**src/rtl/array_row_arbiter.sv**
```systemverilog
// array_row_arbiter: round-robin full-row write arbiter over a ROWS x COLS word array with clear sequencer and registered read.
// Optional macro ARRAY_RD_BYPASS_EN: same-cycle writes to rd_row are returned on rd_data (write-first).
module array_row_arbiter #(
  parameter int W       = 8,
  parameter int ROWS    = 4,
  parameter int COLS    = 4,
  parameter int NUM_REQ = 2
) (
  input  logic                            clk,
  input  logic                            rst,
  input  logic [NUM_REQ-1:0]              req_valid,
  output logic [NUM_REQ-1:0]              req_ready,
  input  logic [NUM_REQ*$clog2(ROWS)-1:0] req_row,
  input  logic [NUM_REQ*COLS*W-1:0]       req_data,
  input  logic                            clr_start,
  output logic                            clr_busy,
  input  logic [$clog2(ROWS)-1:0]         rd_row,
  output logic [COLS*W-1:0]               rd_data,
  output logic [15:0]                     wr_count
);
  localparam int RW = $clog2(ROWS);
  localparam int PW = $clog2(NUM_REQ);
  typedef enum logic {IDLE, CLEAR} state_t;
  state_t              state_q, state_d;
  logic [W-1:0]        mem_q [ROWS][COLS];
  logic [RW-1:0]       clr_idx_q, clr_idx_d, wr_row;
  logic [PW-1:0]       ptr_q, ptr_d, gnt_idx;
  logic                gnt_found, accept, clr_we;
  logic [COLS*W-1:0]   wr_data, rd_data_q, rd_data_d;
  logic [15:0]         wr_count_q, wr_count_d;

  // first valid requester at or above the pointer, wrapping
  always_comb begin
    gnt_found = 1'b0;
    gnt_idx   = '0;
    for (int k = 0; k < NUM_REQ; k++)
      if (!gnt_found && req_valid[(int'(ptr_q) + k) % NUM_REQ]) begin
        gnt_found = 1'b1;
        gnt_idx   = PW'((int'(ptr_q) + k) % NUM_REQ);
      end
  end

  always_comb begin
    state_d   = state_q == IDLE ? (clr_start ? CLEAR : IDLE)
                                : (clr_idx_q == RW'(ROWS-1) ? IDLE : CLEAR);
    clr_idx_d = state_q == CLEAR ? clr_idx_q + 1'b1 : '0;
  end

  always_comb begin
    clr_busy  = state_q == CLEAR;
    req_ready = (!rst && state_q == IDLE && !clr_start && gnt_found) ? NUM_REQ'(1) << gnt_idx : '0;
  end

  assign accept     = |(req_valid & req_ready);
  assign clr_we     = state_q == CLEAR;
  assign wr_row     = req_row[gnt_idx*RW +: RW];
  assign wr_data    = req_data[gnt_idx*COLS*W +: COLS*W];
  assign ptr_d      = accept ? (gnt_idx == PW'(NUM_REQ-1) ? '0 : gnt_idx + 1'b1) : ptr_q;
  assign wr_count_d = (accept && wr_count_q != 16'hFFFF) ? wr_count_q + 16'd1 : wr_count_q;

  always_comb begin
    rd_data_d = '0;
    for (int c = 0; c < COLS; c++) rd_data_d[c*W +: W] = mem_q[rd_row][c];
`ifdef ARRAY_RD_BYPASS_EN
    if (clr_we && clr_idx_q == rd_row) rd_data_d = '0;
    else if (accept && wr_row == rd_row) rd_data_d = wr_data;
`endif
  end

  always_ff @(posedge clk) begin
    if (rst) begin
      state_q    <= IDLE;
      clr_idx_q  <= '0;
      ptr_q      <= '0;
      wr_count_q <= '0;
      rd_data_q  <= '0;
      for (int r = 0; r < ROWS; r++)
        for (int c = 0; c < COLS; c++) mem_q[r][c] <= '0;
    end else begin
      state_q    <= state_d;
      clr_idx_q  <= clr_idx_d;
      ptr_q      <= ptr_d;
      wr_count_q <= wr_count_d;
      rd_data_q  <= rd_data_d;
      for (int r = 0; r < ROWS; r++)
        for (int c = 0; c < COLS; c++)
          if (clr_we && clr_idx_q == RW'(r)) mem_q[r][c] <= '0;
          else if (accept && wr_row == RW'(r)) mem_q[r][c] <= wr_data[c*W +: W];
    end
  end

  assign rd_data  = rd_data_q;
  assign wr_count = wr_count_q;
endmodule
```
**config.mk**
```make
export PLATFORM = asap7
export DESIGN_NAME = array_row_arbiter
export DESIGN_NICKNAME = d
export VERILOG_FILES = /design/src/rtl/array_row_arbiter.sv
export SDC_FILE = /design/constraint.sdc
export NUM_CORES = 1
export LEC_CHECK = 0
export ABC_CLOCK_PERIOD_IN_PS = 258
export CORE_UTILIZATION = 33
export CORNER = TC
export DETAILED_ROUTE_END_ITERATION = 16
export DONT_BUFFER_PORTS = 1
export GPL_ROUTABILITY_DRIVEN = 0
export MAX_ROUTING_LAYER = M5
export PLACE_DENSITY = 0.5
export REMOVE_ABC_BUFFERS = 1
export SLEW_MARGIN = 20
export SYNTH_ARGS = -nofsm -noshare
export SYNTH_HDL_FRONTEND = slang
export SYNTH_SLANG_ARGS = --single-unit
```
**constraint.sdc**
```tcl
# times in ps, capacitances in fF
create_clock -name clk -period 258 [get_ports clk]
set_input_delay 12.9 -clock clk [delete_from_list [all_inputs] [get_ports clk]]
set_output_delay 12.9 -clock clk [all_outputs]
set_load 0.5 [all_outputs]
```
==> metrics, run 1 <==
outcome finished with violations; failing checks negative setup slack; Post-Synthesis Cells 1160; critical path arrival 349 ps; Worst slew margin 27.0%; final wirelength 4370 um; Required @ worst endpoint 343 ps; Storage cell area 52.5 sq um; TritonRoute pass-1 iters 5; Fmax 3.78 GHz; drt wl/cell 2.75 um; PortBufs 0; # IOs 126; Leakage 0.173 uW; Worst setup SP type flop; core area 446 sq um; Hold Vio Cnt, Final 0; RSZ-0062 raised after global routing true; layout overhead on the synthesized area 23.1%; synth warn 1; Max Transition Viols Final 0; # nets final 1497; max cap viols 0; via count 12200; M3 Use GR 19.1%; most common cell after layout, fill and taps aside BUFx2; Power Density 10800 nW/um^2; die footprint 539 sq um; worst vdd rail ir drop 5.02 mV; largest net degree at the start of global routing 127; vias in the first global route 11000; clk buf depth 2; Setup Crit Path Kind flop to flop; Tot Pwr 1970 uW; final setup fails 15; DR vias/cell 7.65; worst r2r src clr_busy; Die X 23.2 um; CTS tree done; Clock transition at path regs 18 ps; final worst path period need 264 ps; post-route worst setup slack -6.46 ps; critical path peak fanout 8; Worst-Margin Slew 234 ps; ys flop type DFFHQNx1; CP startpoint clr_busy; gr ovfl total 0; FF+latch count, synth 180; Antenna Cells 0; fill cell count 2273; Die Span Y 23.2 um; H-tree depth 4; M2 Use GR 22.2%; CTS buffer count 17; GRT Total Usage 12.3%; layout cell share with drive strength beyond 1 40.4%; Most Used Layer, Global Route M2; fin crit share 103%; worst setup path endpoint mem_q[3][29]; Hold Crit Class input pin to flop; M4 Use GR 2.43%; commonest non-fill, non-tap cells in the layout 253 x BUFx2, 180 x DFFHQNx1, 153 x INVx1, 100 x OAI21x1, 77 x NOR2x1; syn_area_per_cell 0.128 sq um; r2r worst-path depth 6; drt drc 0; worst skew pair latency 92 ps; initial cell density of the core 33.4%; first-pass GRT wire length 6210 um; CTS sink count 180; Routed Antenna Nets 0; Unique masters post-synth 31; part of the Yosys area used for sequential elements 35.3%; post-DP HPWL 2540 um; CP endpoint kind flop; Multi-input gate area 81.0 sq um; clock root cell BUFx4; R2R setup slack -6 ps; skew final 7.36 ps; Synth Cell Area 149 sq um; Core Rows 78; post-route setup TNS -55.1 ps; r2r endpoint mem_q[3][29]; DR iter-0 viols 264; async set-reset flop share out of synthesis 0%
flip-flops by register name (all words and copies together) (netlist names):
register	flops
clr_idx_q	2
wr_count	16
ptr_q	1
mem_q	128
clr_busy	1
rd_data	32
where the power goes:
part,internal (uW),switching [uW],total (uW)
sequential,862,13.5,875
combinational,153,183,336
clock,426,335,761
total,1440,531,1970
critical path, cell delays in order, from the launching register on:
cell,delay [ps]
DFFHQNx1,61
INVx3,10
OR4x2,54
BUFx6f,27
AO21x2,44
BUFx6f,31
AO21x1,25
synthesized netlist by cell type, types with 4 or more instances:
cell type / n / share of area [%]
OR3x1: 39 / 2.3
AND5x1: 4 / 0.31
OA211x2: 68 / 5.3
BUFx3: 16 / 0.94
NAND2x1: 68 / 4.0
AO221x1: 64 / 6.3
AO21x1: 75 / 4.4
NOR2x1: 77 / 4.5
AOI21x1: 4 / 0.31
OR4x1: 15 / 1.0
INVx1: 155 / 4.6
AOI221x1: 66 / 9.1
OAI21x1: 100 / 7.8
OA21x2: 35 / 2.4
DFFHQNx1: 180 / 35
OR2x2: 67 / 3.9
AND3x1: 11 / 0.65
BUFx2: 95 / 4.7
final cells by class:
type                    count  share of cell area (%)
inverters                 156                    3.76
clock inverters             6                   0.454
well taps                 156                    2.49
flip-flops and latches    180                    28.7
clock buffers              25                    2.80
repair buffers            357                    17.6
multi-input cells         710                    44.2
worst min-delay path by stage:
stage / depth (start not counted) / to / slack [ps] / startpoint
3_3_place_gp: 1 / wr_count[2] / 11 / rst
5_1_grt: 6 / mem_q[1][27] / 0.4 / req_data[35]
2_1_floorplan: 1 / wr_count[2] / 9 / rst
6_report: 6 / mem_q[1][15] / 6 / req_data[55]
4_1_cts: 6 / mem_q[1][18] / 0.007 / req_data[42]
3_5_place_dp: 1 / wr_count[2] / 12 / rst
layer usage:
| metal | part of all wire [%] | wire length, um | vias to the layer above |
|---|---|---|---|
| M3 | 49 | 2130 | 667 |
| M7 | 0 | 0 | - |
| M4 | 6.9 | 300 | 130 |
| M6 | 0 | 0 | 0 |
| M5 | 3.4 | 147 | 0 |
| M2 | 41 | 1790 | 6756 |
| M1 | - | - | 4605 |
cell families after synthesis:
group | share of synthesized area [%]
buffers and inverters | 10.5
AO/OA/AOI/OAI | 36.7
flip-flops | 35.3
XOR/XNOR | 0.108
AND/OR/NAND/NOR | 17.4
metrics by stage:
step,utilization (%),setup slack [ps],instance area [sq um],hold slack [ps],cells
floorplan,-,-659,140,8.59,1046
global placement,34.3,1.36,153,11.4,1275
detailed placement,34.3,-1.50,153,11.8,1275
CTS,39.8,-10.6,178,0.00711,1557
global route,41.1,-19.2,183,0.446,1590
finish,41.1,-6.46,183,6.41,1590
repair_timing:
action                                  4_1_cts  5_1_grt
cloned                                        0       12
setup buffers                                 3       16
endpoints found under the setup margin        6      116
hold buffers                                248        6
endpoints found under the hold margin       179       22
pin swaps                                     8       44
No activity file was read; power rests on OpenSTA's default activity.
==> run 2, diff against run 1 <==
--- a/config.mk
+++ b/config.mk
@@ -6,13 +6,15 @@
 export NUM_CORES = 1
 export LEC_CHECK = 0
 export ABC_CLOCK_PERIOD_IN_PS = 258
+export CELL_PAD_IN_SITES_DETAIL_PLACEMENT = 1
+export CELL_PAD_IN_SITES_GLOBAL_PLACEMENT = 1
 export CORE_UTILIZATION = 33
 export CORNER = TC
 export DETAILED_ROUTE_END_ITERATION = 16
 export DONT_BUFFER_PORTS = 1
 export GPL_ROUTABILITY_DRIVEN = 0
 export MAX_ROUTING_LAYER = M5
-export PLACE_DENSITY = 0.5
+export PLACE_DENSITY = 0.6
 export REMOVE_ABC_BUFFERS = 1
 export SLEW_MARGIN = 20
 export SYNTH_ARGS = -nofsm -noshare
==> run 2 against run 1 <==
The run ends with negative hold slack, negative setup slack unresolved. Design area fell by 1.2%. Non-clock buffer count decreased by 4. Maximum frequency fell by 1.4%. Critical path type unchanged.
==> metrics, run 2 (same netlist as run 1, synthesis figures left out) <==
RSZ-0062 raised after global routing true; Biggest register mem_q; Max Transition Viols Final 0 (unchanged); gr ovfl total 0 (unchanged); combinational power share 16.2% (-0.8 points); M3 routed WL 2290 um (+7.6%); outcome finished with violations; Tot Pwr 1940 uW (-1.5%); Die Span Y 23.2 um (unchanged); Power Density 10700 nW/um^2 (-0.35%); TritonRoute pass-1 iters 6 (+1); clock power share 38.8% (+0.2 points); GRT Total Usage 12.9% (+0.60 points); Worst slew margin 25.9% (-1.1 points); Leakage 0.169 uW (-2.6%); clock root cell BUFx4; commonest non-fill, non-tap cells in the layout 264 x BUFx2, 180 x DFFHQNx1, 153 x INVx1, 100 x OAI21x1, 77 x NOR2x1; via count 12100 (-0.68%); Routed Antenna Nets 0 (unchanged); failing checks negative hold slack, negative setup slack; Worst setup SP type flop; Fmax 3.73 GHz (-1.4%); Die X 23.2 um (unchanged); most common cell after layout, fill and taps aside BUFx2; worst vdd rail ir drop 4.27 mV (-15%); CTS tree done; Setup Crit Path Kind flop to flop; fin crit share 104% (+1.4 points); max reg flops 128 (unchanged); final setup fails 71 (+56); max cap viols 0 (unchanged); fill cell count 2786 (+23%); clk buf depth 2 (unchanged); # IOs 126 (unchanged); Hold Vio Cnt, Final 8 (+8); CTS sink count 180 (unchanged); wire length on M4 297 um (-1.0%); r2r worst-path depth 7 (+1); largest net degree at the start of global routing 125 (-1.6%); worst skew pair latency 89 ps (-3 ps); layout overhead on the synthesized area 21.6%; CP endpoint kind flop; final hold slack -79.6 ps (-86.0 ps); first-pass GRT wire length 6540 um (+5.2%); critical path arrival 342 ps (-7 ps); CTS buffer count 17 (unchanged); # nets final 1493 (-0.27%); Sw Pwr 540 uW (+1.7%); Required @ worst endpoint 332 ps (-11 ps); Routed M2 length 1770 um (-1.3%); post-route worst setup slack -10.1 ps (-3.67 ps); post-DP HPWL 2680 um (+5.4%); Flop pwr share 45.0% (+0.6 points); Clock transition at path regs 18 ps (about the same); drt wl/cell 2.83 um (+3.0%); critical path peak fanout 24 (+16); Antenna Cells 0 (unchanged); final wirelength 4490 um (+2.8%); DR vias/cell 7.61 (-0.49%); initial cell density of the core 33.4% (unchanged); core area 446 sq um (unchanged); vias in the first global route 11400 (+4.2%); Worst-Margin Slew 237 ps (+3.45 ps); Switching Fraction 27.8% (+0.87 points); die footprint 539 sq um (unchanged); final worst path period need 268 ps (+3.67 ps); worst hold path depth 1 (-5); PortBufs 0 (unchanged); DR iter-0 viols 339 (+28%); layout cell share with drive strength beyond 1 40.0% (-0.33 points); Hold Crit Class input pin to flop; H-tree depth 4 (unchanged); internal power 1400 uW (-2.7%); Core Rows 78 (unchanged); drt drc 0 (unchanged); skew final 5.76 ps (-1.60 ps)
==> run 2: cell count changes in the layout (fill, tap and decap cells not counted), sizes merged <==
cell,before,now
BUF,382,376
CKINVDC,1,3
INV,161,162
==> run 2: layer usage <==
layer	track usage, %	part of all wire [%]	vias to the layer above
M1	-	-	4598
M2	22.3	39	6821
M3	21.5	51	554
M4	1.65	6.6	102
M5	2.40	3.0	0
M6	-	0	0
M7	-	0	-
==> run 2: power groups by stage <==
stage          Sequential (uW)  Combinational [uW]  Clock [uW]
2_1_floorplan              905                 163           0
3_3_place_gp               905                 222           0
3_5_place_dp               905                 223           0
4_1_cts                    875                 309         761
5_1_grt                    874                 330         789
6_report                   874                 315         753
==> run 2: final timing paths <==
check / slack, ps / start / end
worst max-delay path: -10 / clr_busy / mem_q[1][4]
worst min-delay path: -80 / rst / wr_count[14]
worst max register to register: -10 / clr_busy / mem_q[1][4]
worst min register to register: 65 / wr_count[14] / wr_count[14]
==> run 2: metrics by stage <==
step                area, sq um  instances  setup TNS, ps  worst slack [ps]  util (%)
global placement            153       1276              0              3.42      34.3
floorplan                   140       1046         -69576              -659         -
detailed placement          153       1276              0              1.24      34.3
CTS                         179       1576           -268             -7.12      40.2
finish                      181       1587           -233             -10.1      40.6
global route                181       1587          -1311             -17.2      40.6
==> run 2: what timing repair did <==
action,CTS,global route
hold endpoints to repair,179,33
setup buffers,4,4
gates cloned,1,5
hold buffers,263,3
endpoints found under the setup margin,6,136
pin swaps,35,7
==> run 2: worst max-delay path, stage by stage (launching register included) <==
cell and delay (ps):
DFFHQNx1 57, BUFx3 23, INVx3 9, OR4x1 41, BUFx6f 28, BUFx6f 32
AO221x1 41, OAI21x1 10
==> run 2: final cells by class <==
cell class | count | area [sq um] | area share [%]
multi-input combinational | 710 | 80.8 | 44.7
sequential | 180 | 52.5 | 29.0
timing repair buffer | 353 | 29.8 | 16.5
inverter | 156 | 6.88 | 3.80
clock buffer | 23 | 4.75 | 2.63
tap | 156 | 4.55 | 2.51
clock inverter | 9 | 1.56 | 0.862
